## src/rtl/fnd_pkg.sv

```systemverilog
// ---------------------------------------------------------------------------
// fnd_pkg
//   Shared definitions for the FND scan decoder:
//   - active-low 7-segment patterns (bit0 = a ... bit6 = g)
//   - decoded class of a segment pattern (value / blank / error)
//   - scan FSM state encoding
//   - the per-digit record (class + hex value) used by the stability filter
// ---------------------------------------------------------------------------
package fnd_pkg;

  // Active-low segment patterns, written g..a (MSB first).
  localparam logic [6:0] SEG_0     = 7'b1000000;
  localparam logic [6:0] SEG_1     = 7'b1111001;
  localparam logic [6:0] SEG_2     = 7'b0100100;
  localparam logic [6:0] SEG_3     = 7'b0110000;
  localparam logic [6:0] SEG_4     = 7'b0011001;
  localparam logic [6:0] SEG_5     = 7'b0010010;
  localparam logic [6:0] SEG_6     = 7'b0000010;
  localparam logic [6:0] SEG_7     = 7'b1111000;
  localparam logic [6:0] SEG_7_ALT = 7'b1011000;
  localparam logic [6:0] SEG_8     = 7'b0000000;
  localparam logic [6:0] SEG_9     = 7'b0010000;
  localparam logic [6:0] SEG_A     = 7'b0001000;
  localparam logic [6:0] SEG_B     = 7'b0000011;
  localparam logic [6:0] SEG_B_ALT = 7'b0000111;
  localparam logic [6:0] SEG_C     = 7'b1000110;
  localparam logic [6:0] SEG_D     = 7'b0100001;
  localparam logic [6:0] SEG_E     = 7'b0000110;
  localparam logic [6:0] SEG_F     = 7'b0001110;
  localparam logic [6:0] SEG_BLANK = 7'b1111111;

  // What a captured segment pattern turned out to be.
  typedef enum logic [1:0] {
    CLS_VAL   = 2'd0,
    CLS_BLANK = 2'd1,
    CLS_ERR   = 2'd2
  } cls_e;

  // Scan FSM states. The ST_ prefix keeps the settle state from colliding
  // with the SETTLE parameter of the top module.
  typedef enum logic [1:0] {
    ST_IDLE   = 2'd0,
    ST_SETTLE = 2'd1,
    ST_HOLD   = 2'd2
  } state_e;

  // One decoded digit. For blank/error the hex field is always zero, so two
  // records compare equal exactly when they describe the same display state.
  typedef struct packed {
    cls_e       cls;
    logic [3:0] hex;
  } digit_t;

endpackage : fnd_pkg

```

## src/rtl/fnd_seg2hex.sv

```systemverilog
// ---------------------------------------------------------------------------
// fnd_seg2hex
//   Combinational inverse of a hex-to-7-segment encoder.
//   Ports:
//     i_seg [6:0]  active-low segment pattern, bit0 = a ... bit6 = g
//     o_hex [3:0]  recovered hex value (0 for blank or undecodable patterns)
//     o_cls        CLS_VAL, CLS_BLANK or CLS_ERR
// ---------------------------------------------------------------------------
module fnd_seg2hex
  import fnd_pkg::*;
(
  input  logic [6:0] i_seg,
  output logic [3:0] o_hex,
  output cls_e       o_cls
);

  // NOTE: every output of a combinational block gets a default first, so no
  // path through the case leaves it unassigned and no latch is inferred.
  always_comb begin
    o_hex = 4'h0;
    o_cls = CLS_VAL;
    case (i_seg)
      SEG_0:             o_hex = 4'h0;
      SEG_1:             o_hex = 4'h1;
      SEG_2:             o_hex = 4'h2;
      SEG_3:             o_hex = 4'h3;
      SEG_4:             o_hex = 4'h4;
      SEG_5:             o_hex = 4'h5;
      SEG_6:             o_hex = 4'h6;
      SEG_7, SEG_7_ALT:  o_hex = 4'h7;
      SEG_8:             o_hex = 4'h8;
      SEG_9:             o_hex = 4'h9;
      SEG_A:             o_hex = 4'hA;
      SEG_B, SEG_B_ALT:  o_hex = 4'hB;
      SEG_C:             o_hex = 4'hC;
      SEG_D:             o_hex = 4'hD;
      SEG_E:             o_hex = 4'hE;
      SEG_F:             o_hex = 4'hF;
      SEG_BLANK:         o_cls = CLS_BLANK;
      default:           o_cls = CLS_ERR;
    endcase
  end

endmodule : fnd_seg2hex

```

## src/rtl/fnd_scan_decoder.sv

```systemverilog
// ---------------------------------------------------------------------------
// fnd_scan_decoder
//   Snoops a multiplexed, active-low 7-segment display bus and recovers the
//   hex digit shown on each position. A slot is captured once the
//   synchronized bus has been stable for SETTLE samples; a digit is
//   committed once STABLE_SCANS consecutive captures of it agree.
//   Parameters:
//     N_DIG         number of digit positions (1..8)
//     SETTLE        identical samples needed before a slot is captured
//     STABLE_SCANS  identical captures needed before a digit is committed
//   Ports:
//     i_clk, i_rst        clock, asynchronous active-high reset
//     i_com [N_DIG-1:0]   digit commons, active-low one-hot
//     i_seg [6:0]         segment lines, active-low, bit0 = a ... bit6 = g
//     o_hex [4*N_DIG-1:0] committed value, digit k in [4k+3:4k]
//     o_valid/o_blank/o_err [N_DIG-1:0]  committed class per digit
//     o_upd               one-cycle pulse when any committed state changes
// ---------------------------------------------------------------------------
module fnd_scan_decoder #(
  parameter int unsigned N_DIG        = 4,
  parameter int unsigned SETTLE       = 8,
  parameter int unsigned STABLE_SCANS = 2
) (
  input  logic                 i_clk,
  input  logic                 i_rst,
  input  logic [N_DIG-1:0]     i_com,
  input  logic [6:0]           i_seg,
  output logic [4*N_DIG-1:0]   o_hex,
  output logic [N_DIG-1:0]     o_valid,
  output logic [N_DIG-1:0]     o_blank,
  output logic [N_DIG-1:0]     o_err,
  output logic                 o_upd
);

  import fnd_pkg::*;

  localparam int unsigned IDX_W   = (N_DIG > 1) ? $clog2(N_DIG) : 1;
  localparam logic [7:0]  CNT_TGT = 8'(SETTLE);
  localparam logic [3:0]  MATCH_TGT = 4'(STABLE_SCANS);

  // -------------------------------------------------------------------------
  // Input synchronizer. Commons and segments travel through the same two
  // stages, so a digit switch appears atomically on the synchronized side.
  // The idle value is all-ones (nothing lit).
  // -------------------------------------------------------------------------
  logic [N_DIG-1:0] com_meta, s_com;
  logic [6:0]       seg_meta, s_seg;

  // NOTE: state is updated with non-blocking assignments so every flop
  // samples the pre-edge values and the two synchronizer stages really are
  // two cycles apart.
  always_ff @(posedge i_clk or posedge i_rst) begin
    if (i_rst) begin
      com_meta <= '1;
      s_com    <= '1;
      seg_meta <= '1;
      s_seg    <= '1;
    end else begin
      com_meta <= i_com;
      s_com    <= com_meta;
      seg_meta <= i_seg;
      s_seg    <= seg_meta;
    end
  end

  // -------------------------------------------------------------------------
  // One-hot-low check and lit-digit index.
  // -------------------------------------------------------------------------
  logic             com_ok;
  logic [IDX_W-1:0] com_idx;

  assign com_ok = $onehot(~s_com);

  always_comb begin
    com_idx = '0;
    for (int k = 0; k < N_DIG; k++) begin
      if (!s_com[k]) com_idx = IDX_W'(k);
    end
  end

  // -------------------------------------------------------------------------
  // Scan FSM: track one slot, count identical samples, capture once.
  // -------------------------------------------------------------------------
  state_e           state, state_n;
  logic [7:0]       cnt, cnt_n;
  logic [N_DIG-1:0] ref_com, ref_com_n;
  logic [6:0]       ref_seg, ref_seg_n;
  logic [IDX_W-1:0] ref_idx, ref_idx_n;
  logic             cap;
  logic             relatch;

  always_ff @(posedge i_clk or posedge i_rst) begin
    if (i_rst) begin
      state   <= ST_IDLE;
      cnt     <= '0;
      ref_com <= '1;
      ref_seg <= '1;
      ref_idx <= '0;
    end else begin
      state   <= state_n;
      cnt     <= cnt_n;
      ref_com <= ref_com_n;
      ref_seg <= ref_seg_n;
      ref_idx <= ref_idx_n;
    end
  end

  always_comb begin
    state_n   = state;
    cnt_n     = cnt;
    ref_com_n = ref_com;
    ref_seg_n = ref_seg;
    ref_idx_n = ref_idx;
    cap       = 1'b0;
    relatch   = 1'b0;

    case (state)
      ST_IDLE: begin
        if (com_ok) relatch = 1'b1;
      end

      ST_SETTLE: begin
        if (s_com == ref_com && s_seg == ref_seg) begin
          cnt_n = cnt + 8'd1;
          if (cnt_n == CNT_TGT) begin
            cap     = 1'b1;
            state_n = ST_HOLD;
          end
        end else if (com_ok) begin
          relatch = 1'b1;
        end else begin
          state_n = ST_IDLE;
          cnt_n   = '0;
        end
      end

      ST_HOLD: begin
        // Segment changes within a held slot are ignored; only a change of
        // the lit digit ends the slot.
        if (s_com != ref_com) begin
          if (com_ok) begin
            relatch = 1'b1;
          end else begin
            state_n = ST_IDLE;
            cnt_n   = '0;
          end
        end
      end

      default: begin
        state_n = ST_IDLE;
        cnt_n   = '0;
      end
    endcase

    // Start a new slot on the current sample; it counts as the first one.
    if (relatch) begin
      state_n   = ST_SETTLE;
      cnt_n     = 8'd1;
      ref_com_n = s_com;
      ref_seg_n = s_seg;
      ref_idx_n = com_idx;
    end
  end

  // -------------------------------------------------------------------------
  // Decode of the captured slot.
  // -------------------------------------------------------------------------
  logic [3:0] dec_hex;
  cls_e       dec_cls;
  digit_t     dec;

  fnd_seg2hex u_seg2hex (
    .i_seg (ref_seg),
    .o_hex (dec_hex),
    .o_cls (dec_cls)
  );

  assign dec = '{cls: dec_cls, hex: dec_hex};

  // -------------------------------------------------------------------------
  // Per-digit stability filter and committed state.
  // -------------------------------------------------------------------------
  digit_t           cand  [N_DIG];
  logic [3:0]       match [N_DIG];
  digit_t           comm  [N_DIG];
  logic [N_DIG-1:0] comm_set;
  logic [3:0]       match_n;
  logic             commit;
  logic             upd;

  always_comb begin
    if (dec == cand[ref_idx]) begin
      match_n = (match[ref_idx] >= MATCH_TGT) ? MATCH_TGT : match[ref_idx] + 4'd1;
    end else begin
      match_n = 4'd1;
    end
    // On reaching the target the candidate is (or becomes) dec, so compare
    // the committed state against dec directly.
    commit = cap && (match_n == MATCH_TGT) &&
             (!comm_set[ref_idx] || comm[ref_idx] != dec);
  end

  // NOTE: the per-digit arrays are small register files, not RAM, and their
  // cleared state is part of the filter's behaviour, so they are reset.
  always_ff @(posedge i_clk or posedge i_rst) begin
    if (i_rst) begin
      for (int k = 0; k < N_DIG; k++) begin
        cand[k]  <= '0;
        match[k] <= '0;
        comm[k]  <= '0;
      end
      comm_set <= '0;
      upd      <= 1'b0;
    end else begin
      if (cap) begin
        cand[ref_idx]  <= dec;
        match[ref_idx] <= match_n;
        if (commit) begin
          comm[ref_idx]     <= dec;
          comm_set[ref_idx] <= 1'b1;
        end
      end
      upd <= commit;
    end
  end

  // -------------------------------------------------------------------------
  // Outputs: flags are mutually exclusive once a digit has been committed.
  // -------------------------------------------------------------------------
  always_comb begin
    o_hex   = '0;
    o_valid = '0;
    o_blank = '0;
    o_err   = '0;
    for (int k = 0; k < N_DIG; k++) begin
      o_valid[k] = comm_set[k] && (comm[k].cls == CLS_VAL);
      o_blank[k] = comm_set[k] && (comm[k].cls == CLS_BLANK);
      o_err[k]   = comm_set[k] && (comm[k].cls == CLS_ERR);
      o_hex[4*k +: 4] = o_valid[k] ? comm[k].hex : 4'h0;
    end
  end

  assign o_upd = upd;

endmodule : fnd_scan_decoder

```

## config.mk

```make
export PLATFORM = asap7
export DESIGN_NAME = fnd_scan_decoder
export DESIGN_NICKNAME = d
export VERILOG_FILES = /design/src/rtl/fnd_pkg.sv /design/src/rtl/fnd_seg2hex.sv /design/src/rtl/fnd_scan_decoder.sv
export SDC_FILE = /design/constraint.sdc
export NUM_CORES = 1
export LEC_CHECK = 0
export ABC_AREA = 1
export ABC_CLOCK_PERIOD_IN_PS = 940
export BUFFER_PORTS_ARGS = -buffer_cell BUFx4_ASAP7_75t_R
export CAP_MARGIN = 15
export CORE_MARGIN = 1.5
export CORE_UTILIZATION = 39
export CORNER = WC
export DETAILED_ROUTE_END_ITERATION = 16
export GPL_TIMING_DRIVEN = 0
export MAX_ROUTING_LAYER = M5
export SLEW_MARGIN = 25
export SYNTH_ARGS = -nofsm -noshare
export SYNTH_HDL_FRONTEND = slang
export SYNTH_SLANG_ARGS = --single-unit
```

## constraint.sdc

```tcl
# times in ps, capacitances in fF
create_clock -name i_clk -period 940 [get_ports i_clk]
set_clock_uncertainty 10 [all_clocks]
set_input_delay 94 -clock i_clk [delete_from_list [all_inputs] [get_ports i_clk]]
set_output_delay 94 -clock i_clk [all_outputs]
set_load 2 [all_outputs]
```

; ---- After elaboration in Yosys (flattened, before gate mapping)
; Index checks and enable logic that the tools add are counted.
[word_totals]
wordCells = 163
out_inout_bits = 29
input_bits = 13
regBits = 114
[op_classes]
order_cmp = 5
eq_ne = 39
n_addsub = 5
n_bitwise = 3
n_reduce_logical = 31
n_mux = 49
[op_table]
columns = cell, n
row1 = $pmux 4 s15, 1
row2 = $bwmux 24, 2
row3 = $eq 7x7->1 const B, 6
row4 = $mux 4, 9
row5 = $mux 8, 4
row6 = $mux 6, 5
row7 = $bmux 6 s2, 2
row8 = $pmux 8 s3, 1
row9 = $eq 7x5->1 const B, 3
row10 = $eq 7x6->1 const B, 3
row11 = $reduce_or 18->1, 1
row12 = $logic_and 1x1->1, 17
row13 = $bwmux 16, 1
row14 = $eq 7x2->1 const B, 2
row15 = $eq 7x3->1 const B, 2
row16 = $eq 7x4->1 const B, 2
row17 = $mux 2, 7
row18 = $demux 6 s2, 1
row19 = $eq 2x1->1 const B, 5
row20 = $eq 2x2->1 const B, 5
row21 = $logic_not 2->1, 5
row22 = $mux 1, 9
row23 = $add 8x1->8 const B, 1
row24 = $bmux 4 s2, 1
row25 = other kinds (34), 37

; ---- Longest topological paths before layout
; Gate-level depths: netlist of the first run.
[depth]
word_depth = 11
depth_mapped = 17
ltp_nobuf = 14

; ---- Modules after synthesis
; Synthesis of the first run repeated with hierarchy kept, for this count alone.
[unflattened]
hier_cells = 728
hier_area_um2 = 101.521
[modules_own_cells]
columns = module, seq_area_each_um2, cells_each, n_inst, area_each_um2
row1 = fnd_scan_decoder, 40.182, 662, 1, 93.793
row2 = fnd_seg2hex, 0.000, 66, 1, 7.727

; ---- Worst setup path after synthesis of the first run
; OpenSTA, ideal clock, no wires.
[synth_timing]
path_kind = register to register
from = register ref_seg[6]
to = register comm[3] (netlist bit)
period_less_slack_ps = 642.0
slack_ps = 298.0
setup_ps = 35.9
required_ps = 894.1
path_buffers = 2
arrival_time_ps = 596.2
path_stages_with_launch = 16
cell_sequence = DFFASRHQNx1 NAND2x2 NOR2x2 INVx1 NOR2x1 NOR2x2 NAND2x2 BUFx6f OAI21x1 INVx2 OAI21x1 NOR2x2 BUFx6f NAND2x1 OAI21x1 NAND2x2
[synth_via]
elab_chain_cells = 9
word_cells_on_any_way = 37
cone_classes = 22 x eq/ne / 6 x mux / 9 x reduce/logical
[synth_lines]
columns = element, line
row1 = "start, declared", fnd_scan_decoder.sv:87  ; logic [6:0] ref_seg, ref_seg_n;
row2 = "start signal, assigned", fnd_scan_decoder.sv:103  ; ref_seg <= ref_seg_n;
row3 = "$eq 7x7->1, or another cell as far along", fnd_seg2hex.sv:22  ; case (i_seg)
row4 = $reduce_or 18->1 (no line) / $reduce_or 2->1 (equally long branches), --
row5 = $pmux 2 s2 / $pmux 4 s15 (equally long branches), fnd_seg2hex.sv:22
row6 = $eq 6x6->1, fnd_scan_decoder.sv:193  ; if (dec == cand[ref_idx]) begin
row7 = $mux 4, fnd_scan_decoder.sv:193
row8 = $eq 4x2->1, fnd_scan_decoder.sv:200  ; commit = cap && (match_n == MATCH_TGT) &&
row9 = $logic_and 1x1->1 (2 in series), fnd_scan_decoder.sv:200
row10 = $reduce_and 2->1 (no line), --
row11 = "end signal, assigned by index", fnd_scan_decoder.sv:211  ; comm[k] <= '0;
row12 = "end signal, assigned by index", fnd_scan_decoder.sv:220  ; comm[ref_idx] <= dec;
row13 = "end, declared", fnd_scan_decoder.sv:186  ; digit_t comm [N_DIG];
; Several ways; a longest one is shown, not always the timed one.
; A chain may end at the register's enable or synchronous reset.

; ---- Worst setup path in the final report of the first run
[layout_timing]
from = register ref_idx[1]
to = register comm[7] (netlist bit)
[layout_via]
elab_chain_cells = 11
word_cells_on_any_way = 30
cone_classes = 1 x add/sub / 3 x order compare / 3 x eq/ne / 16 x mux / 1 x bitwise / 6 x reduce/logical
[layout_lines]
columns = element, line
row1 = "start, declared", fnd_scan_decoder.sv:88  ; logic [IDX_W-1:0] ref_idx, ref_idx_n;
row2 = "start signal, assigned", fnd_scan_decoder.sv:104  ; ref_idx <= ref_idx_n;
row3 = $not 2->3 (implied by the code), --
row4 = $bmux 4 s2, fnd_scan_decoder.sv:194  ; match_n = (match[ref_idx] >= MATCH_TGT) ? MATCH_TGT : match[ref_idx] + 4'd1;
row5 = $mux 4 (implied by the code) (2 in series), fnd_scan_decoder.sv:194
row6 = $add 4x1->4 / $ge 4x2->1 (equally long branches), fnd_scan_decoder.sv:194
row7 = $mux 4, fnd_scan_decoder.sv:194
row8 = $mux 4, fnd_scan_decoder.sv:193
row9 = $eq 4x2->1, fnd_scan_decoder.sv:200
row10 = $logic_and 1x1->1 (2 in series), fnd_scan_decoder.sv:200
row11 = $reduce_and 2->1 (no line), --
; Several ways; a longest one is shown, not always the timed one. The select of a mux whose other input is x is not followed.

==> results.sh, run 1 <==
export IMPL_run_status="completed"
export IMPL_postCtsSetupBuffers=0
export IMPL_synth_largest_area_cell="DFFASRHQNx1"
export IMPL_pwr_density_cell_nw_per_um2=2150
export IMPL_yosys_area_top_type_share_pct=40.8
export IMPL_initial_core_util_pct=39.7
export IMPL_die_area_um2=357
export IMPL_tightestPinTransition_ps=187
export IMPL_netlist_instances=707
export IMPL_overflow=0
export IMPL_grt_max_degree=27
export IMPL_min_path_type="in2reg"
export IMPL_synth_commonest_cells="INVx1 (107), DFFASRHQNx1 (106), NOR2x1 (79), NAND2x1 (72), OAI21x1 (50)"
export IMPL_io_buffer_count=41
export IMPL_max_slew_margin_rel_pct=41.6
export IMPL_slew_violations=0
export IMPL_totalWireLength_um=1920
export IMPL_setup_ws_ps=209
export IMPL_clockBufferDepth=2
export IMPL_ys_warn_count=1
export IMPL_cts_repair_resize_count=0
export IMPL_final_min_clock_period_ps=731
export IMPL_wl_m2_um=786
export IMPL_timing_rr_start="ref_idx[1]"
export IMPL_clk_pin_slew_ps=49
export IMPL_core_area_um2=248
export IMPL_min_period_over_period_pct=77.7
export IMPL_yosys_register_bits=106
export IMPL_grt_pass1_vias=5811
export IMPL_synthTopCellsByArea="DFFASRHQNx1 (41%), NOR2x1 (7.0%), NAND2x1 (6.4%), OAI21x1 (5.9%), INVx1 (4.8%)"
export IMPL_fp_dieH_um=18.9
export IMPL_dp_hpwl_um=1530
export IMPL_antenna_cells=0
export IMPL_clockRootBuffer="BUFx4"
export IMPL_rows=58
export IMPL_ctsHoldBuffers=12
export IMPL_via_per_inst=6.23
export IMPL_path_max_fanout=10
export IMPL_end_kind="register"
export IMPL_cts_sinks=106
export IMPL_numCtsBuffers=9
export IMPL_vias=6225
export IMPL_start_kind="register"
export IMPL_wl_per_cell_um=1.92
export IMPL_yosysMostFrequentCell="INVx1"
export IMPL_postSynthAreaPerCell_um2=0.139
export IMPL_timing_hold_ws_ps=13.5
export IMPL_worstHoldStart="i_seg[0]"
export IMPL_synthFlopType="DFFASRHQNx1"
export IMPL_nFillCells=1312
export IMPL_dp_slack_ps=221
export IMPL_syn_area_um2=98.4
export IMPL_ant_nets=0
export IMPL_setup_tns_ps=0
export IMPL_drtIter0Drc=109
export IMPL_setup_viol=0
export IMPL_synth_async_reset_ratio_pct=100
export IMPL_worstSetupPathType="reg2reg"
export IMPL_nNetsFinal=893
export IMPL_area_growth_pct=16.1
export IMPL_die_x_um=18.9
export IMPL_worstPathArrival_ps=791
export IMPL_drv_cap=0
export IMPL_grt_pass1_wl_um=3100
export IMPL_grt_use_total_pct=8.74
export IMPL_htreeDepth=3
export IMPL_yosysSeqAreaShare_pct=40.8
export IMPL_drive_gt1_share_pct=23.1
export IMPL_cp_startpoint="ref_idx[1]"
export IMPL_fmax_ghz=1.37
export IMPL_worstPathRequired_ps=1000
export IMPL_p_leak_nw=1260
export IMPL_dr_wl_m4_um=98
export IMPL_insertion_delay_ps=100
export IMPL_first_pass_iters=3
export IMPL_gp_congestion=0.631
export IMPL_hold_violations=0
export IMPL_ir_worst_vdd_uv=867
export IMPL_p_total_uw=245
export IMPL_drcViolationCount=0
export IMPL_io_pins=42
export IMPL_cts_tree="built"
export IMPL_dr_wl_m3_um=1010
export IMPL_synth_cell_type_count=33
export IMPL_rsz0062_at_grt="false"
-- stage by stage --
stage,instances,util (%),instance area (um2)
after CTS,999,46.1,114
after global routing,999,46.1,114
after global placement,969,44.6,111
after floorplan,812,-,103
final,999,46.1,114
after detailed placement,973,45.1,112
-- area by class of cell --
| cell class | instances | area, um2 | area share, % |
|---|---|---|---|
| inverter | 119 | 5.47 | 4.79 |
| sequential | 106 | 40.2 | 35.2 |
| tie | 106 | 4.64 | 4.06 |
| buffer | 28 | 2.86 | 2.50 |
| multi-input combinational | 453 | 49.9 | 43.7 |
| clock buffer | 10 | 0.991 | 0.868 |
| clock inverter | 4 | 0.554 | 0.485 |
| timing repair buffer | 57 | 6.28 | 5.50 |
| tap | 116 | 3.38 | 2.96 |
-- final timing paths --
kind | endpoint | cells after the start | slack (ps)
min | seg_meta[0] | 2 | 14
max | comm[7] | 11 | 209
max reg2reg | comm[7] | 11 | 209
min reg2reg | s_seg[3] | 1 | 48
max in group asynchronous | comm[19] | 6 | 706
min in group asynchronous | cnt[1] | 3 | 30
-- metal layers --
layer / vias up / global-route usage, % / share of wire (%)
M4: 22 / 1.40 / 5.1
M7: - / - / 0
M6: 0 / - / 0
M3: 207 / 14.3 / 53
M2: 3527 / 15.5 / 41
M5: 0 / 1.24 / 1.3
M1: 2469 / - / -
-- critical path: stages, from the launching register on --
cell and delay [ps]:
DFFASRHQNx1 129, INVx1 65, NOR2x1 96, NAND2x1 46, NAND3x1 30, INVx1 34
OAI21x1 25, NAND3x1 32, NOR2x1 61, NAND3x1 102, NOR3x1 46, NOR2x1 21
-- flip-flops by register name (all words and copies together) (netlist names), 2 cells and up --
signal and count:
ref_seg 7, match 8, cnt 8, seg_meta 7, state 2, cand 24
ref_idx 2, s_com 4, comm 24, ref_com 4, s_seg 7, comm_set 4
com_meta 4
-- cell families after synthesis --
family          share of synthesized area, %
simple gates                            29.8
xor+xnor                                3.59
compound gates                          17.3
flops                                   40.8
buf+inv                                 8.42
other cells                           0.0445
-- layout by cell type (no fill, tap or decap) --
master and count:
INVx1 106, DFFASRHQNx1 106, TIEHIx1 106, NOR2x1 79, NAND2x1 72, OAI21x1 50
BUFx4 50, AO21x1 48, AND2x2 28, NAND3x1 26, BUFx2 23, AND3x1 22
AOI22x1 21, NAND2x2 19, AOI21x1 16, XNOR2x2 12, NOR3x1 12, XOR2x2 10
INVx2 9, NOR2x2 9, BUFx6f 8, OA21x2 8, OR3x1 7, BUFx3 7
INVx3 5, BUFx4f 3, OA22x2 3, OAI22x1 3, BUFx16f 3, AO22x1 2
NAND3x2 2, INVx4 2, AND5x1 1, AND2x4 1, OR4x1 1, AO32x1 1
CKINVDCx5p33 1, BUFx12f 1
-- power breakdown --
part           leakage [nW]  switching [mW]  internal (mW)
Sequential              214         0.00485         0.0742
Clock                  21.2          0.0348         0.0162
Combinational          1030          0.0746         0.0392
Note: power is estimated with default switching activity, not from simulation.
==> run 2: changes to the inputs <==
ABC_AREA = 0   (was 1)
ABC_CLOCK_PERIOD_IN_PS = 605   (was 940)
clock period = 605 ps   (was 940 ps; I/O delays follow)
==> run 2 against run 1 <==
  * The flow now finishes with violations (negative setup slack)
  * Synthesized cell count down 11%
  * Setup slack worse by 260 ps
  * Die area down 8.4%
  * Wire length up 1.4%
  * Combinational power about the same
  * Via count up 6.0%
  * Clock power up 94%
  * Power up 35%
  * Flip-flop and latch count unchanged
  * Fmax up 11%
==> results.sh, run 2 <==
export IMPL_run_status="complete, but fails checks"
export IMPL_violations="negative setup slack"
export IMPL_totalWireLength_um=1950
export IMPL_numCtsBuffers=9
export IMPL_min_path_type="in2reg"
export IMPL_min_to="seg_meta[4]"
export IMPL_nNetsFinal=891
export IMPL_synth_commonest_cells="DFFASRHQNx1 (106), INVx1 (72), NAND2x1 (72), OA21x2 (57), NOR2x1 (44)"
export IMPL_io_pins=42
export IMPL_dp_cells=884
export IMPL_reg_largest_list="cand (24), comm (24)"
export IMPL_clk_pin_slew_ps=50
export IMPL_worstPathArrival_ps=726
export IMPL_drive_gt1_share_pct=41.0
export IMPL_antenna_cells=0
export IMPL_synth_cell_type_count=36
export IMPL_drv_cap=0
export IMPL_grt_pass1_vias=6090
export IMPL_setup_ws_ps=-55.8
export IMPL_p_leak_nw=1430
export IMPL_cp_slowest_cell="DFFASRHQNx1"
export IMPL_dp_slack_ps=-99.3
export IMPL_ys_warn_count=1
export IMPL_insertion_delay_ps=102
export IMPL_ff2ff_path_depth=12
export IMPL_wl_per_cell_um=1.96
export IMPL_worst_path_stages=12
export IMPL_yosysMostFrequentCell="DFFASRHQNx1"
export IMPL_setup_viol=55
export IMPL_hold_violations=0
export IMPL_dp_hpwl_um=1360
export IMPL_via_per_inst=6.65
export IMPL_grt_use_total_pct=9.38
export IMPL_io_buffer_count=41
export IMPL_dr_wl_m3_um=1020
export IMPL_die_area_um2=327
export IMPL_grt_max_degree=39
export IMPL_worstSetupPathType="reg2reg"
export IMPL_min_period_over_period_pct=109
export IMPL_fmax_ghz=1.51
export IMPL_dr_wl_m4_um=148
export IMPL_wl_m2_um=759
export IMPL_htreeDepth=3
export IMPL_pwr_density_cell_nw_per_um2=2890
export IMPL_yosysSeqAreaShare_pct=45.3
export IMPL_synthTopCellsByArea="DFFASRHQNx1 (45%), NAND2x1 (7.1%), OA21x2 (6.6%), NOR2x1 (4.3%), AO21x1 (4.2%)"
export IMPL_critPathMaxStageDelay_ps=130
export IMPL_worstPathCellList="BUFx6f, AND4x1, AND3x2, AO21x1, OR5x1, AO221x1, OR5x1, BUFx6f, AO211x2, BUFx6f, NAND2x2, OA21x2"
export IMPL_nFillCells=1162
export IMPL_initial_core_util_pct=39.8
export IMPL_worstPathRequired_ps=670
export IMPL_drtIter0Drc=125
export IMPL_synth_largest_area_cell="DFFASRHQNx1"
export IMPL_ant_nets=0
export IMPL_crit_family="simple AND/OR/NAND/NOR gates"
export IMPL_cts_sinks=106
export IMPL_final_cell_mix="DFFASRHQNx1 (106), TIEHIx1 (106), BUFx2 (76)"
export IMPL_syn_area_um2=88.6
export IMPL_postSynthAreaPerCell_um2=0.142
export IMPL_yosys_area_top_type_share_pct=45.3
export IMPL_fp_dieH_um=18.1
export IMPL_final_min_clock_period_ps=661
export IMPL_synth_async_reset_ratio_pct=100
export IMPL_grt_pass1_wl_um=3070
export IMPL_start_kind="register"
export IMPL_yosys_register_bits=106
export IMPL_netlist_instances=626
export IMPL_cp_startpoint="ref_seg[0]"
export IMPL_ir_worst_vdd_uv=1090
export IMPL_overflow=0
export IMPL_tightestPinTransition_ps=132
export IMPL_p_total_uw=332
export IMPL_end_kind="register"
export IMPL_path_common_cell="BUFx6f"
export IMPL_setup_tns_ps=-1812
export IMPL_clockRootBuffer="BUFx4"
export IMPL_drcViolationCount=0
export IMPL_synthFlopType="DFFASRHQNx1"
export IMPL_rows=55
export IMPL_first_pass_iters=6
export IMPL_gp_congestion=0.624
export IMPL_rsz0062_at_grt="true"
export IMPL_vias=6600
export IMPL_max_slew_margin_rel_pct=58.8
export IMPL_die_x_um=18.1
export IMPL_timing_rr_start="ref_seg[0]"
export IMPL_rrSetupSlack_ps=-56
export IMPL_hold_path_cell_count=3
export IMPL_slew_violations=0
export IMPL_core_area_um2=223
export IMPL_area_growth_pct=29.5
export IMPL_cts_tree="built"
export IMPL_clockBufferDepth=2
export IMPL_reg2reg_to="comm[1]"
export IMPL_worstHoldStart="i_seg[4]"
export IMPL_stdcell_count=993
export IMPL_crit_buf_inv=3
export IMPL_path_max_fanout=6
## run 2: cell types whose count changed in the layout (fill, tap and decap cells not counted), sizes merged, moves of 23 or more
cell / delta
OAI21: -33
NOR2: -44
NAND3: -27
OA21: +49
OA211: +23
BUF: +90
INV: -46
## run 2: worst reg2reg max path, delay by kind of cell, from the launching register on
family / cells / stage delay, ps
DFF: 1 / 130
AOI/OAI and AO/OA: 4 / 165
buffers and inverters: 3 / 122
and+or+nand+nor: 5 / 209
## run 2: layout make-up
| type | count | area, um2 | area share [%] |
|---|---|---|---|
| clock buffer | 11 | 1.33 | 1.16 |
| inverter | 73 | 3.38 | 2.95 |
| timing repair buffer | 144 | 13.8 | 12.0 |
| tap | 110 | 3.21 | 2.79 |
| buffer | 30 | 3.38 | 2.95 |
| clock inverter | 5 | 1.04 | 0.902 |
| tie | 106 | 4.64 | 4.04 |
| sequential | 106 | 40.2 | 35.0 |
| multi-input combinational | 408 | 43.8 | 38.2 |
## run 2: cells by family after synthesis
group / share of synthesized area (%)
AO/OA/AOI/OAI: 21.0
other: 0.0494
buffers and inverters: 7.55
flip-flops: 45.3
XOR/XNOR: 2.90
AND/OR/NAND/NOR: 23.1
## run 2: worst max-delay path by stage
stage / to / slack [ps]
3_3_place_gp: comm[15] / -93
4_1_cts: comm[6] / -56
3_5_place_dp: comm[15] / -99
6_report: comm[1] / -56
2_1_floorplan: comm[13] / -41
5_1_grt: comm[6] / -68
## run 2: layer usage
metal	vias to the layer above	GRT usage, %	share of wire [%]
M7	-	-	0
M6	0	-	0
M5	0	1.35	0.97
M4	21	1.32	7.6
M3	315	15.4	52
M2	3758	16.8	39
M1	2506	-	-
## run 2: metrics by stage
step	util (%)	hold WS [ps]	instance area, um2
finish	51.5	8.79	115
global route	51.5	0.442	115
CTS	50.6	0.137	113
detailed placement	45.7	57.7	102
global placement	45.3	57.7	101
floorplan	-	31.6	93.7
## run 2: what timing repair did
| action | 4_1_cts | 5_1_grt |
|---|---|---|
| hold buffers | 23 | 11 |
| hold endpoints to repair | 48 | 18 |
| endpoints found under the setup margin | 57 | 62 |
| pin swaps | 25 | 15 |
| gates cloned | 4 | 1 |
| setup buffers | 53 | 11 |
| resized for setup | 61 | 30 |
## run 2: power breakdown
group | leakage [nW] | internal [mW] | total [mW] | switching [mW]
Clock | 34.3 | 0.0377 | 0.0989 | 0.0612
Sequential | 218 | 0.110 | 0.115 | 0.00493
Combinational | 1180 | 0.0570 | 0.118 | 0.0596
==> run 3: changes to the inputs <==
ABC_CLOCK_PERIOD_IN_PS = 550   (was 605)
clock period = 550 ps   (was 605 ps; I/O delays follow)
==> run 3 against run 2 <==
  * The run still ends with negative setup slack unresolved
  * First-iteration DRC count rose by 20%
  * Power up 8.7%
  * Combinational power rose by 14%
  * Sequential share of layout area is 1.3 points lower
  * Setup slack lost 62 ps
  * Clock power up 0.7%
  * Register-to-register slack lost 62 ps
  * Wire length is 2.7% higher
  * Flip-flop and latch count is the same
  * Final cell count rose by 2.3%
  * Largest cell class unchanged
  * Largest power group unchanged
==> results.sh, run 3 (synthesis results as in run 2) <==
export IMPL_rows=55
export IMPL_ff2ff_path_depth=12
export IMPL_reg2reg_to="comm[10]"
export IMPL_cts_sinks=106
export IMPL_insertion_delay_ps=101
export IMPL_grt_max_degree=43
export IMPL_cts_tree="built"
export IMPL_max_slew_margin_rel_pct=60.1
export IMPL_nFillCells=1116
export IMPL_setup_ws_ps=-117
export IMPL_grt_use_total_pct=9.48
export IMPL_drcViolationCount=0
export IMPL_die_x_um=18.1
export IMPL_ff_latch_area_um2=40.2
export IMPL_tightestPinTransition_ps=128
export IMPL_fp_dieH_um=18.1
export IMPL_min_period_over_period_pct=121
export IMPL_clockRootBuffer="BUFx4"
export IMPL_io_pins=42
export IMPL_clk_pin_slew_ps=48
export IMPL_grt_pass1_wl_um=3110
export IMPL_timing_rr_start="ref_seg[0]"
export IMPL_antenna_cells=0
export IMPL_worstPathRequired_ps=614
export IMPL_hold_violations=0
export IMPL_drive_gt1_share_pct=43.5
export IMPL_p_leak_nw=1550
export IMPL_drtIter0Drc=150
export IMPL_grt_pass1_vias=6217
export IMPL_fmax_ghz=1.50
export IMPL_start_kind="register"
export IMPL_initial_core_util_pct=39.8
export IMPL_io_buffer_count=41
export IMPL_pwr_density_cell_nw_per_um2=3030
export IMPL_vias=6715
export IMPL_min_path_type="in2async"
export IMPL_final_cell_mix="DFFASRHQNx1 (106), TIEHIx1 (106), BUFx2 (86)"
export IMPL_slew_violations=0
export IMPL_numCtsBuffers=9
export IMPL_worstPathArrival_ps=732
export IMPL_run_status="complete, but fails checks"
export IMPL_worstSetupPathType="reg2reg"
export IMPL_drv_cap=0
export IMPL_reg_largest_list="cand (24), comm (24)"
export IMPL_first_pass_iters=4
export IMPL_clockBufferDepth=2
export IMPL_gp_congestion=0.629
export IMPL_dp_cells=885
export IMPL_die_area_um2=327
export IMPL_violations="negative setup slack"
export IMPL_overflow=0
export IMPL_ant_nets=0
export IMPL_rrSetupSlack_ps=-117
export IMPL_dp_hpwl_um=1360
export IMPL_multi_input_area_um2=44.6
export IMPL_path_max_fanout=8
export IMPL_htreeDepth=3
export IMPL_core_area_um2=223
export IMPL_via_per_inst=6.61
export IMPL_setup_viol=69
export IMPL_ir_worst_vdd_uv=1100
export IMPL_stdcell_count=1016
export IMPL_final_min_clock_period_ps=667
export IMPL_setup_tns_ps=-5431
export IMPL_area_growth_pct=34.3
export IMPL_totalWireLength_um=2000
export IMPL_nNetsFinal=914
export IMPL_end_kind="register"
export IMPL_rsz0062_at_grt="true"
export IMPL_wl_per_cell_um=1.97
-- run 3: cell types whose count changed in the layout (fill, tap and decap cells not counted), sizes merged --
cell | before | now
BUF | 185 | 208
CKINVDC | 2 | 3
INV | 76 | 75
-- run 3: area by class of cell --
cell class	instances	area share [%]
repair buffers	164	13.8
clock inverters	5	0.955
tie cells	106	3.90
flip-flops and latches	106	33.8
inverters	73	2.85
clock buffers	11	1.00
multi-input cells	408	37.5
plain buffers	33	3.54
well taps	110	2.69
-- run 3: repair_timing --
item                                    4_1_cts  5_1_grt
endpoints found under the hold margin        41        2
resized for setup                            57       55
setup buffers                                45       38
gates cloned                                  4        2
endpoints found under the setup margin       66       72
hold buffers                                 32        2
pin swaps                                    28       29
-- run 3: through the flow --
step / hold slack (ps) / total power, mW / worst slack [ps] / area, um2 / utilization (%)
after floorplan: 26.1 / 0.221 / -95.7 / 94.3 / -
after global placement: 57.9 / 0.236 / -148 / 102 / 45.6
after detailed placement: 58.1 / 0.239 / -153 / 103 / 46.2
after CTS: 0.296 / 0.351 / -109 / 114 / 51.1
after global routing: 8.08 / 0.374 / -135 / 119 / 53.4
final: 11.6 / 0.361 / -117 / 119 / 53.4
-- run 3: worst max-delay path, cell delays in order (launching register included) --
cell         delay (ps)
DFFASRHQNx1         129
BUFx3                51
OA211x2              56
AND2x2               32
OR3x1                46
BUFx6f               30
BUFx3                29
XNOR2x2              44
AND4x2               67
AO211x2              55
BUFx6f               36
BUFx6f               28
AO21x1               26
-- run 3: layer usage --
layer,part of all wire [%],global-route usage [%],routed length [um]
M7,0,-,0
M6,0,-,0
M5,1.1,1.39,22
M4,5.6,1.19,113
M3,54,15.9,1080
M2,39,16.6,790
-- run 3: power by group --
group,switching (mW),internal [mW],total [mW]
Clock,0.0640,0.0356,0.0996
Combinational,0.0670,0.0660,0.134
Sequential,0.00563,0.121,0.127
-- run 3: worst max path at each step --
| stage | start | to | slack (ps) | cells past startpoint |
|---|---|---|---|---|
| 3_3_place_gp | ref_idx[0] | comm[13] | -148 | 11 |
| 6_report | ref_seg[0] | comm[10] | -117 | 12 |
| 2_1_floorplan | ref_seg[2] | comm[13] | -96 | 12 |
| 4_1_cts | ref_seg[2] | comm[12] | -109 | 12 |
| 3_5_place_dp | ref_idx[0] | comm[12] | -153 | 11 |
| 5_1_grt | ref_seg[0] | comm[3] | -135 | 12 |
